**config.mk**
```make
export PLATFORM = asap7
export DESIGN_NAME = input_port_ctrl
export DESIGN_NICKNAME = d
export VERILOG_FILES = /design/src/rtl/input_port_ctrl.sv
export SDC_FILE = /design/constraint.sdc
export NUM_CORES = 1
export LEC_CHECK = 0
export ABC_AREA = 1
export BUFFER_PORTS_ARGS = -buffer_cell BUFx2_ASAP7_75t_R
export CAP_MARGIN = 25
export CORE_UTILIZATION = 60
export CORNER = TC
export CTS_BUF_LIST = BUFx8_ASAP7_75t_R
export CTS_CLUSTER_SIZE = 40
export DETAILED_ROUTE_END_ITERATION = 8
export HOLD_SLACK_MARGIN = 8.0
export PLACE_DENSITY = 0.91
export SYNTH_ARGS = -nofsm -noshare
export SYNTH_HDL_FRONTEND = slang
export SYNTH_SLANG_ARGS = --single-unit
```
**constraint.sdc**
```tcl
# times in ps, capacitances in fF
create_clock -name i_clk -period 815 [get_ports i_clk]
set_input_delay 40.75 -clock i_clk [delete_from_list [all_inputs] [get_ports i_clk]]
set_output_delay 40.75 -clock i_clk [all_outputs]
set_load 2 [all_outputs]
```
**src/rtl/input_port_ctrl.sv**
```systemverilog
// input_port_ctrl: wormhole packet controller between a router input FIFO and the crossbar.
// Latency: FIFO non-empty -> o_req next cycle; first flit moves the cycle after the grant is seen.
// Backpressure: a flit moves only when FIFO non-empty, i_ready and i_grant; otherwise all state holds.
// Optional feature macro NOC_PKT_COUNT_EN adds the 16-bit forwarded-packet counter o_pkt_count.

`ifndef TAM_FLIT
`define TAM_FLIT 16
`endif
`ifndef TAM_BUFFER
`define TAM_BUFFER 8
`endif

module input_port_ctrl #(
   parameter int                 WIDTH   = `TAM_FLIT,
   parameter int                 DEPTH   = `TAM_BUFFER,
   parameter logic [WIDTH/4-1:0] LOCAL_X = '0,
   parameter logic [WIDTH/4-1:0] LOCAL_Y = '0
) (
   input  logic                   i_clk,
   input  logic                   i_rst,
   input  logic [WIDTH-1:0]       i_head,
   input  logic [$clog2(DEPTH):0] i_counter,
   output logic                   o_pull,
   output logic                   o_req,
   output logic [4:0]             o_port,
   input  logic                   i_grant,
   output logic [WIDTH-1:0]       o_data,
   output logic                   o_valid,
   input  logic                   i_ready
`ifdef NOC_PKT_COUNT_EN
   ,
   output logic [15:0]            o_pkt_count
`endif
);

   typedef enum logic [1:0] {IDLE, REQ, SEND} state_t;
   typedef enum logic [1:0] {F_HDR, F_SIZE, F_PAY} flit_t;

   localparam logic [WIDTH-1:0] ONE = WIDTH'(1);

   state_t             state;
   flit_t              flit_idx;
   logic [WIDTH-1:0]   remaining;
   logic [WIDTH/4-1:0] dx;
   logic [WIDTH/4-1:0] dy;
   logic [4:0]         route;
   logic               fifo_nempty;
   logic               last;

   assign dx          = i_head[WIDTH/2-1:WIDTH/4];
   assign dy          = i_head[WIDTH/4-1:0];
   assign fifo_nempty = (i_counter != '0);

   // XY routing: resolve X first, then Y; equal coordinates mean the local port
   always_comb begin
      route = 5'b10000;
      if (dx > LOCAL_X)      route = 5'b00001;
      else if (dx < LOCAL_X) route = 5'b00010;
      else if (dy > LOCAL_Y) route = 5'b00100;
      else if (dy < LOCAL_Y) route = 5'b01000;
   end

   // Crossbar handshake and FIFO pop; data is the FIFO head passed straight through
   assign o_data  = i_head;
   assign o_valid = (state == SEND) && fifo_nempty;
   assign o_pull  = o_valid && i_ready && i_grant;

   // Last flit: a zero size flit ends the packet, otherwise the payload flit seen with one remaining
   assign last = ((flit_idx == F_SIZE) && (i_head == '0)) ||
                 ((flit_idx == F_PAY) && (remaining == ONE));

   // Request/stream FSM: request held from header detection until the last flit is transferred
   always_ff @(posedge i_clk) begin
      if (!i_rst) begin
         state     <= IDLE;
         o_req     <= 1'b0;
         o_port    <= '0;
         flit_idx  <= F_HDR;
         remaining <= '0;
      end else begin
         case (state)
            IDLE: begin
               if (fifo_nempty) begin
                  o_port   <= route;
                  o_req    <= 1'b1;
                  flit_idx <= F_HDR;
                  state    <= REQ;
               end
            end
            REQ: begin
               if (i_grant) state <= SEND;
            end
            SEND: begin
               if (o_pull) begin
                  case (flit_idx)
                     F_HDR:   flit_idx <= F_SIZE;
                     F_SIZE: begin
                        remaining <= i_head;
                        flit_idx  <= F_PAY;
                     end
                     F_PAY:   remaining <= remaining - ONE;
                     default: flit_idx <= F_HDR;
                  endcase
                  if (last) begin
                     state     <= IDLE;
                     o_req     <= 1'b0;
                     o_port    <= '0;
                     flit_idx  <= F_HDR;
                     remaining <= '0;
                  end
               end
            end
            default: begin
               state  <= IDLE;
               o_req  <= 1'b0;
               o_port <= '0;
            end
         endcase
      end
   end

`ifdef NOC_PKT_COUNT_EN
   // Forwarded-packet counter, bumped on each last-flit transfer, wraps at 16 bits
   always_ff @(posedge i_clk) begin
      if (!i_rst)              o_pkt_count <= '0;
      else if (o_pull && last) o_pkt_count <= o_pkt_count + 16'd1;
   end
`endif

endmodule

```
==> metrics.md, run 1 <==
| Metric | Value |
|---|---|
| CP delay by family, top | `simple AND/OR/NAND/NOR gates` |
| CP max stage cell | `AND3x1` |
| N_diodes | `0` |
| Post-route setup slack | `~440 ps` |
| Status | `finished, final reports clean` |
| Ports | `48` |
| Setup bufs post-CTS | `0` |
| Routed length on M3 | `between 200 and 250 um` |
| Ys async rst share | `0` |
| NumNets Final | `about 310` |
| Most common cell in the synthesized netlist | `NAND2x1` |
| CP Capture Type | `register` |
| Final hold violations | `0` |
| Vias in the first global route | `roughly 2000` |
| H-tree lvl count | `1` |
| Post-synth top area share | `0.2448` |
| Slew Limit Fails | `0` |
| Count of cell types in the netlist | `25` |
| Die H | `8.903 um` |
| Synth top cells by count | `NAND2x1 (40), NOR2x1 (37), INVx1 (29), AO21x1 (24), DFFHQNx1 (24)` |
| Global-route usage over all layers | `0.08347` |
| Max-cap violations | `0` |
| Worst-path fanout max | `19` |
| Vias/cell | `6.229` |
| Post_cts resized | `0` |
| Hold WS | `approximately 32 ps` |
| M2 Routed Length | `195 um` |
| Area leader, netlist | `DFFHQNx1` |
| Die area | `79.26 um^2` |
| M4 wire length | `59 um` |
| GPL Wtd Cong | `0.5115` |
| DP Worst Slack | `between 400 and 500 ps` |
| HP Class | `input pin to register` |
| First-pass GRT wire length | `845 um` |
| RSZ-0062 raised after global routing | `false` |
| Share of post-route cells with drive strength above 1 | `0.2552` |
| ANT nets after route | `0` |
| Final Skew | `around 2 ps` |
| Synth warn | `1` |
| Cts hold-fix bufs | `0` |
| Port bufs | `45` |
| Clock slew seen by the registers of the worst setup and hold paths | `between 15 and 20 ps` |
| Gr busiest metal | `M2` |
| Buf+Inv Stages, Crit Path | `2` |
| Drt first-iter violations | `11` |
| Initial core utilization | `0.6176` |
| Routed WL | `slightly above 500 um` |
| CTS tree | `done` |
| Total global routing overflow | `0` |
| Ranking of synthesized cells by area | `DFFHQNx1 (24%), NAND2x1 (12%), NOR2x1 (11%)` |
| Finished Core Util | `0.6844` |
| Pwr/cell area | `between 2000 and 3000 nW/um^2` |
| Commonest register cell after synthesis | `DFFHQNx1` |
| Final setup violation count | `0` |
| Layout area overhead | `10.81%` |
| Leak Pwr | `approximately 28 nW` |
| DIE WIDTH | `8.903 um` |
| WP data arrival | `just over 400 ps` |
| Worst rel slew slack | `0.4108` |
| Peak Freq | `2673 MHz` |
| Gate Count Post-Synth | `between 200 and 300` |
| Wire per inst | `1.542 um` |
| Worst slew pin tran | `188.5 ps` |
| Syn Area/Cell | `between 0.1 and 0.15 um^2` |
| CTS Sinks | `24` |
| GRT M3 Usage | `0.1686` |
| Pre-antenna DRT Iters | `2` |
| Critical path class | `register to register` |
| WP data required | `roughly 840 ps` |
| CTS root buf | `BUFx8` |
| Routed via count | `about 2100` |
| Register area share after synthesis | `0.2448` |
| DPL Wire Length | `about 410 um` |
| Synthesized area | `28.59 um^2` |
| Max clock buf depth | `2` |
| Total negative setup slack | `0 ps` |
| Critical-path cell list | `INVx2, NAND2x2, NAND2x1, AND3x1, INVx5, OA21x2, AOI211x1` |
| Seq cells post-synth | `24` |
| M4 usage | `0.02326` |
| Maximum vdd drop | `866.4 uV` |
| Pin count of the biggest net entering global routing | `20` |
| CTS Buf Count | `3` |
| Power Total | `0.08575 mW` |
| Grt M2 use | `0.1846` |
| Minimum clock period | `approximately 370 ps` |
| Core area | `approximately 46 um^2` |
| DRC Markers | `0` |
| Clk Latency, worst-skew pair | `about 46 ps` |
| Site Rows | `25` |
| Slowest Stage Delay on Critical Path | `approximately 98 ps` |
| Period utilization | `0.4590` |
| CP startpoint kind | `register` |
-- logic make-up (layout without fill, tap and decap cells) --
kind of cell	Yosys count	count (layout)	share of synthesized area
flip-flops	24	24	0.2448
other	1	2	0.001530
AO/OA/AOI/OAI	71	71	0.2626
buffers and inverters	60	82	0.1387
AND/OR/NAND/NOR	106	106	0.3468
XOR/XNOR	1	1	0.005609
-- state kept, by name (all words and copies together), names as in the netlist --
| signal | count |
|---|---|
| o_req | 1 |
| remaining | 16 |
| o_port | 3 |
| state | 2 |
| flit_idx | 2 |
-- area by class of cell --
type                       instances  area, um^2
multi-input combinational        178       17.58
fill                             275       14.61
sequential                        24       6.998
timing repair buffer              45       3.281
inverter                          33       1.575
tap                               50       1.458
clock buffer                       4      0.6998
tie                                2     0.08748
-- routing by layer --
| layer | up-vias | part of all wire |
|---|---|---|
| M1 | 863 | - |
| M2 | 1054 | 0.38 |
| M3 | 149 | 0.47 |
| M4 | 27 | 0.11 |
| M5 | 0 | 0.039 |
| M6 | 0 | 0 |
| M7 | - | 0 |
-- stage by stage --
stage	std cells	cell area, um^2
CTS	336	31.68
finish	336	31.68
global placement	332	30.98
floorplan	264	28.64
detailed placement	332	30.98
global route	336	31.68
-- path summary, 6_finish.rpt --
| path | from | endpoint | slack [ps] | cells past startpoint |
|---|---|---|---|---|
| worst max-delay path | flit_idx[1]$_SDFFE_PN0P_ | remaining[7]$_SDFFE_PN0P_ | 441 | 7 |
| worst min-delay path | i_rst | remaining[14]$_SDFFE_PN0P_ | 32 | 3 |
| worst max register to register | flit_idx[1]$_SDFFE_PN0P_ | remaining[7]$_SDFFE_PN0P_ | 441 | 7 |
| worst min register to register | remaining[10]$_SDFFE_PN0P_ | remaining[10]$_SDFFE_PN0P_ | 68 | 2 |
-- worst reg2reg max path, stage by stage, from the launching register on --
cell and delay (ps):
DFFHQNx1 66, INVx2 27, NAND2x2 37, NAND2x1 35, AND3x1 98, INVx5 46
OA21x2 34, AOI211x1 14
-- where the power goes --
| group | leakage [nW] | switching (mW) | internal [mW] |
|---|---|---|---|
| Sequential | 5.29 | 0.00105 | 0.0360 |
| Combinational | 21.4 | 0.0125 | 0.00785 |
| Clock | 0.955 | 0.0117 | 0.0167 |
| Total | 27.6 | 0.0252 | 0.0605 |
-- cell usage in the layout, fill, tap and decap left out, drive strengths merged --
cell type / Yosys / layout
NOR2: 37 / 37
OAI21: 15 / 15
NAND3: 5 / 5
XNOR2: 1 / 1
DFFHQN: 24 / 24
AND4: 1 / 1
TIELO: 1 / 2
AO21: 24 / 24
BUF: 27 / 49
NOR3: 2 / 2
AOI211: 1 / 1
AOI21: 22 / 22
NAND2: 42 / 42
INV: 33 / 33
AND2: 8 / 8
AND3: 6 / 6
OR3: 5 / 5
OA21: 9 / 9
Power figures use the tool's default switching activity.
==> run 2, diff against run 1 <==
==> config.mk (replaced) <==
export PLATFORM = asap7
export DESIGN_NAME = input_port_ctrl
export DESIGN_NICKNAME = d
export VERILOG_FILES = /design/src/rtl/input_port_ctrl.sv
export SDC_FILE = /design/constraint.sdc
export NUM_CORES = 1
export LEC_CHECK = 0
export ABC_AREA = 0
export BUFFER_PORTS_ARGS = -buffer_cell BUFx2_ASAP7_75t_R
export CAP_MARGIN = 25
export CORE_UTILIZATION = 55
export CORNER = TC
export CTS_BUF_LIST = BUFx8_ASAP7_75t_R
export CTS_CLUSTER_SIZE = 40
export DETAILED_ROUTE_END_ITERATION = 8
export HOLD_SLACK_MARGIN = 8.0
export PLACE_DENSITY = 0.87
export SYNTH_ARGS = -nofsm -noshare
export SYNTH_HDL_FRONTEND = slang
export SYNTH_SLANG_ARGS = --single-unit
==> constraint.sdc (replaced) <==
# times in ps, capacitances in fF
create_clock -name i_clk -period 360 [get_ports i_clk]
set_input_delay 18 -clock i_clk [delete_from_list [all_inputs] [get_ports i_clk]]
set_output_delay 18 -clock i_clk [all_outputs]
set_load 2 [all_outputs]
==> run 2 against run 1 <==
  * Non-clock buffer count is 5 higher
  * First-iteration DRC count grew to 5.2 times the previous value
  * Sequential share of layout area is 2.8 points higher
  * Synthesized cell count decreased by 19%
  * Setup slack lost 380 ps
  * Critical path depth is 1 lower
  * Critical endpoint unchanged
  * Cell count shrank 13%
  * Clock power is 96% higher
  * Sequential cell count is the same
  * Routed wire length decreased by 8.3%
  * Combinational power is 110% higher
==> metrics.md, run 2 <==
| Metric | Value |
|---|---|
| Status | `finished, final reports clean` |
| Register area share after synthesis | `0.2886` |
| CP Capture Type | `register` |
| Peak Freq | `around 3300 MHz` |
| Pin count of the biggest net entering global routing | `27` |
| H-tree lvl count | `1` |
| DRC Markers | `0` |
| Initial core utilization | `0.5680` |
| CTS tree | `done` |
| Max-cap violations | `0` |
| Vias in the first global route | `between 1500 and 2000` |
| DP Area | `between 20 and 30 um^2` |
| Clk Latency, worst-skew pair | `roughly 46 ps` |
| Ranking of synthesized cells by area | `DFFHQNx1 (29%), OA21x2 (11%), BUFx2 (7.8%)` |
| Pwr/cell area | `6475 nW/um^2` |
| Biggest regs | `remaining x16, o_port x3` |
| Worst rel slew slack | `0.6647` |
| Period utilization | `0.8421` |
| Sw Share | `0.2776` |
| Drt first-iter violations | `57` |
| Share of post-route cells with drive strength above 1 | `0.4609` |
| Clock slew seen by the registers of the worst setup and hold paths | `roughly 18 ps` |
| Slew Limit Fails | `0` |
| P_sw | `between 0.05 and 0.06 mW` |
| Final setup violation count | `0` |
| Worst slew pin tran | `107.3 ps` |
| Vias/cell | `6.952` |
| Hold WS | `12.40 ps` |
| RSZ-0062 raised after global routing | `false` |
| Most common cell in the synthesized netlist | `OA21x2` |
| Final Skew | `2.621 ps` |
| Global-route usage over all layers | `0.07942` |
| Minimum clock period | `around 300 ps` |
| Buf+Inv Stages, Crit Path | `2` |
| Maximum vdd drop | `roughly 1900 uV` |
| Post-synthesis xor/xnor area fraction | `0.006615` |
| Post-route setup slack | `between 50 and 60 ps` |
| FF/Latch Area | `6.998 um^2` |
| Total negative setup slack | `0 ps` |
| Critical path class | `register to register` |
| Port bufs | `45` |
| Most frequent cells in the layout | `BUFx2 (46), OA21x2 (27), DFFHQNx1 (24)` |
| First-pass GRT wire length | `around 800 um` |
| Fraction of the mapped netlist area in simple logic gates | `0.2772` |
| DIE WIDTH | `~8.6 um` |
| Final hold violations | `0` |
| NumNets Final | `approximately 270` |
| Internal power | `around 0.13 mW` |
| Die H | `approximately 8.6 um` |
| DPL Wire Length | `367.6 um` |
| ANT nets after route | `0` |
| Gate Count Post-Synth | `~210` |
| Ports | `48` |
| Critical-path cell list | `INVx1, AND5x1, BUFx3, OAI21x1, NAND2x1, OA211x2` |
| Count of cell types in the netlist | `26` |
| Max clock buf depth | `2` |
| Clock power frac | `0.306` |
| Leak Pwr | `28.44 nW` |
| Site Rows | `24` |
| Post-synth top area share | `0.2886` |
| WP data required | `396 ps` |
| CTS Buf Count | `3` |
| CP delay by family, top | `simple AND/OR/NAND/NOR gates` |
| Multi-input gate area in the final layout | `roughly 14 um^2` |
| DP Worst Slack | `approximately 53 ps` |
| Placed cells | `around 290` |
| Most flops, register | `remaining` |
| GPL Wtd Cong | `0.5042` |
| Final Cell Area | `28.15 um^2` |
| Layout area overhead | `16.11%` |
| CTS root buf | `BUFx8` |
| Slowest Stage Delay on Critical Path | `about 83 ps` |
| Syn Area/Cell | `roughly 0.11 um^2` |
| Largest family of logic cells by synthesized area | `compound AO/OA/AOI/OAI gates` |
| Gate power share | `0.234` |
| Worst-path fanout max | `13` |
| Total global routing overflow | `0` |
| Commonest non-fill, non-tap cell in the layout | `BUFx2` |
| Seq cells post-synth | `24` |
| Adder-Cell Fraction of Synth Area | `0` |
| WP data arrival | `between 300 and 400 ps` |
| Share of power burned in registers | `0.460` |
| Routed via count | `a little over 2000` |
| Post_cts resized | `0` |
| Synthesized area | `24.25 um^2` |
| CTS Sinks | `24` |
| Wire per inst | `~1.6 um` |
| CP startpoint kind | `register` |
| Synth warn | `1` |
| HP Class | `input pin to register` |
| Area leader, netlist | `DFFHQNx1` |
| Pre-antenna DRT Iters | `2` |
| Commonest register cell after synthesis | `DFFHQNx1` |
| Non-filler cells in the finished layout | `291` |
| CP max stage cell | `AND5x1` |
| Synth top cells by count | `OA21x2 (27), BUFx2 (26), DFFHQNx1 (24), AND2x2 (21), INVx1 (20)` |
| Ys async rst share | `0` |
| Fillers | `approximately 230` |
| Compound-Gate Fraction of Synth Area | `0.3115` |
| Max FFs per register | `16` |
| Die area | `between 70 and 80 um^2` |
| N_diodes | `0` |
| Setup bufs post-CTS | `0` |
| Routed WL | `approximately 480 um` |
| Core area | `roughly 43 um^2` |
==> run 2: cell count changes after synthesis, sizes merged, moves of 4 or more <==
cell,previous run,this run
OA211,0,7
NOR2,37,7
NAND3,5,0
OA21,9,27
INV,33,20
NAND2,42,7
AOI21,22,6
OR3,5,1
AO21,24,16
OAI21,15,2
AND2,8,21
AND4,1,11
OR4,0,6
AND3,6,17
==> run 2: stage by stage <==
step | power (mW) | util
floorplan | 0.1191 | -
global route | 0.1865 | 0.6595
detailed placement | 0.1290 | 0.6438
global placement | 0.1287 | 0.6438
CTS | 0.1826 | 0.6595
finish | 0.1823 | 0.6595
==> run 2: final timing paths <==
kind                                                   to  cells past startpoint  slack [ps]              startpoint
worst min-delay path            remaining[3]$_SDFFE_PN0P_                      4          12               i_head[3]
worst min register to register     o_port[0]$_SDFFE_PN0P_                      2          68  o_port[0]$_SDFFE_PN0P_
worst max register to register  remaining[7]$_SDFFE_PN0P_                      6          57   state[1]$_SDFFE_PN0P_
worst max-delay path            remaining[7]$_SDFFE_PN0P_                      6          57   state[1]$_SDFFE_PN0P_
==> run 2: metal layers <==
metal | GRT usage | wire [um] | part of all wire
M3 | 0.1569 | 222 | 0.47
M5 | 0.03592 | 30 | 0.063
M6 | 0 | 0 | 0
M7 | 0 | 0 | 0
M4 | 0.02069 | 45 | 0.095
M2 | 0.1724 | 178 | 0.37
==> run 2: power by group through the flow <==
| stage | Combinational [mW] | Clock, mW | Sequential [mW] |
|---|---|---|---|
| after global placement | 0.0421 | 0 | 0.0866 |
| after CTS | 0.0426 | 0.0561 | 0.0839 |
| final | 0.0426 | 0.0558 | 0.0839 |
| after global routing | 0.0445 | 0.0581 | 0.0839 |
| after detailed placement | 0.0423 | 0 | 0.0866 |
| after floorplan | 0.0328 | 0 | 0.0863 |
==> run 2: final cells by class <==
cell class	count	area share
clock buffers	3	0.01864
well taps	48	0.04972
multi-input cells	143	0.5127
repair buffers	50	0.1336
flip-flops and latches	24	0.2486
inverters	20	0.03107
clock inverters	1	0.002589
tie cells	2	0.003107
==> run 2: worst min-delay path, stage by stage <==
cell and delay, ps:
BUFx2 18, AOI22x1 11, OAI22x1 8, AND2x2 18
==> run 2: logic make-up (layout without fill, tap and decap cells) <==
| group | Yosys count | after routing |
|---|---|---|
| other | 1 | 2 |
| AOI/OAI and AO/OA | 69 | 69 |
| buffers and inverters | 46 | 74 |
| DFF | 24 | 24 |
| and+or+nand+nor | 73 | 73 |
| xor gates and xnor gates | 1 | 1 |
==> run 2: what timing repair did <==
action                                  in CTS  in global routing
endpoints found under the setup margin       0                  0
hold endpoints to repair                     1                  0
hold buffers                                 1                  0
==> run 3, diff against run 2 <==
==> constraint.sdc (replaced) <==
# times in ps, capacitances in fF
create_clock -name i_clk -period 290 [get_ports i_clk]
set_input_delay 14.5 -clock i_clk [delete_from_list [all_inputs] [get_ports i_clk]]
set_output_delay 14.5 -clock i_clk [all_outputs]
set_load 2 [all_outputs]
==> run 3 against run 2 <==
  * Clock power is 17% higher
  * Non-clock buffer count is 4 higher
  * Register-to-register slack worse by 42 ps
  * Utilization is 0.79 points higher
  * Cell count is 1.0% higher
  * Final area is 1.2% higher
  * Routed wire length is 1.3% higher
  * Sequential share of layout area is 0.29 points lower
  * Clock skew is 0.75 ps lower
  * Combinational power is 26% higher
  * First-iteration DRC count is 14% lower
  * Critical path depth stayed put
==> metrics.md, run 3 (synthesis gave the netlist of run 2 again) <==
| Metric | Value |
|---|---|
| Status | `finished, final reports clean` |
| Die area | `74.63 um^2` |
| Layout area overhead | `17.50%` |
| Vias in the first global route | `between 1500 and 2000` |
| Clock slew seen by the registers of the worst setup and hold paths | `~17 ps` |
| Final hold violations | `0` |
| Pwr/cell area | `between 7000 and 8000 nW/um^2` |
| First-pass GRT wire length | `approximately 800 um` |
| Worst rel slew slack | `0.7388` |
| H-tree lvl count | `1` |
| Pre-antenna DRT Iters | `4` |
| RSZ-0062 raised after global routing | `false` |
| ANT nets after route | `0` |
| Non-filler cells in the finished layout | `around 290` |
| Routed via count | `around 2000` |
| Clk Latency, worst-skew pair | `around 46 ps` |
| CTS Sinks | `24` |
| Port bufs | `45` |
| Pin count of the biggest net entering global routing | `27` |
| Most frequent cells in the layout | `BUFx2 (46), OA21x2 (27), DFFHQNx1 (24)` |
| Critical path class | `register to register` |
| CP startpoint kind | `register` |
| Final Skew | `1.873 ps` |
| Placed cells | `290` |
| Ports | `between 40 and 50` |
| Max-cap violations | `0` |
| Share of post-route cells with drive strength above 1 | `0.4675` |
| Slew Limit Fails | `0` |
| WP data arrival | `approximately 320 ps` |
| Max FFs per register | `16` |
| GPL Wtd Cong | `between 0.4 and 0.5` |
| Leak Pwr | `approximately 29 nW` |
| Total negative setup slack | `0 ps` |
| CTS root buf | `BUFx8` |
| Final setup violation count | `0` |
| Worst slew pin tran | `83.58 ps` |
| Vias/cell | `roughly 6.8` |
| WP data required | `331 ps` |
| Wire per inst | `around 1.6 um` |
| DPL Wire Length | `roughly 360 um` |
| Finished Core Util | `0.6674` |
| CTS tree | `done` |
| DP Worst Slack | `roughly 21 ps` |
| Max clock buf depth | `2` |
| Total global routing overflow | `0` |
| NumNets Final | `~270` |
| Core area | `about 43 um^2` |
| Post-route setup slack | `approximately 15 ps` |
| Power Total | `0.2227 mW` |
| Routed WL | `slightly below 500 um` |
| Drt first-iter violations | `49` |
| Setup bufs post-CTS | `0` |
| Global-route usage over all layers | `0.08245` |
| Maximum vdd drop | `between 2000 and 2500 uV` |
| Commonest non-fill, non-tap cell in the layout | `BUFx2` |
| Die H | `8.639 um` |
| Initial core utilization | `0.5680` |
| Biggest regs | `remaining x16, o_port x3` |
| Peak Freq | `around 3600 MHz` |
| CP Capture Type | `register` |
| N_diodes | `0` |
| Worst-path fanout max | `24` |
| Minimum clock period | `roughly 280 ps` |
| DRC Markers | `0` |
| CTS Buf Count | `3` |
| HP Class | `input pin to register` |
| Site Rows | `24` |
| DIE WIDTH | `8.639 um` |
| Period utilization | `0.9493` |
| Most flops, register | `remaining` |
==> run 3: cell count changes in the layout (fill, tap and decap cells not counted) <==
cell / delta
BUFx3: +3
BUFx6f: +1
INVx3: -1
==> run 3: final timing paths <==
path | startpoint | endpoint | slack (ps) | cells after the start
setup reg to reg | flit_idx[1]$_SDFFE_PN0P_ | remaining[11]$_SDFFE_PN0P_ | 15 | 6
hold reg to reg | o_port[0]$_SDFFE_PN0P_ | o_port[0]$_SDFFE_PN0P_ | 67 | 2
hold / removal | i_head[3] | remaining[3]$_SDFFE_PN0P_ | 10 | 4
setup / recovery | flit_idx[1]$_SDFFE_PN0P_ | remaining[11]$_SDFFE_PN0P_ | 15 | 6
==> run 3: critical path, stage by stage, from the launching register on <==
cell and delay (ps):
DFFHQNx1 63, XOR2x2 43, AND5x1 44, BUFx6f 29, NAND2x1 13, OA33x2 35, OA211x2 36
==> run 3: what timing repair did <==
item,CTS,global route
hold endpoints to repair,2,0
hold buffers,1,0
resized for setup,0,0
==> run 3: per-stage QoR <==
step / area, um^2 / hold WS, ps
floorplan: 24.29 / 24.91
global placement: 27.89 / 47.81
detailed placement: 27.89 / 47.48
CTS: 28.49 / 9.760
global route: 28.49 / 9.728
finish: 28.49 / 9.766
==> run 3: layout make-up <==
cell class | instances | area, um^2
inverter | 20 | 0.8748
multi-input combinational | 143 | 14.43
sequential | 24 | 6.998
timing repair buffer | 54 | 4.170
fill | 246 | 14.20
tie | 2 | 0.08748
clock buffer | 3 | 0.5249
tap | 48 | 1.400
==> run 3: power by group <==
part	total, mW	switching, mW	internal (mW)
Sequential	0.104	0.00218	0.102
Clock	0.0652	0.0298	0.0354
Combinational	0.0537	0.0281	0.0255
==> run 3: per-layer routing <==
metal	vias up	wire [um]	GRT usage	part of all wire
M6	0	0	0	0
M7	-	0	0	0
M3	134	225	0.1586	0.47
M4	35	48	0.02831	0.10
M1	811	-	-	-
M2	1027	174	0.1735	0.36
M5	0	33	0.04219	0.069
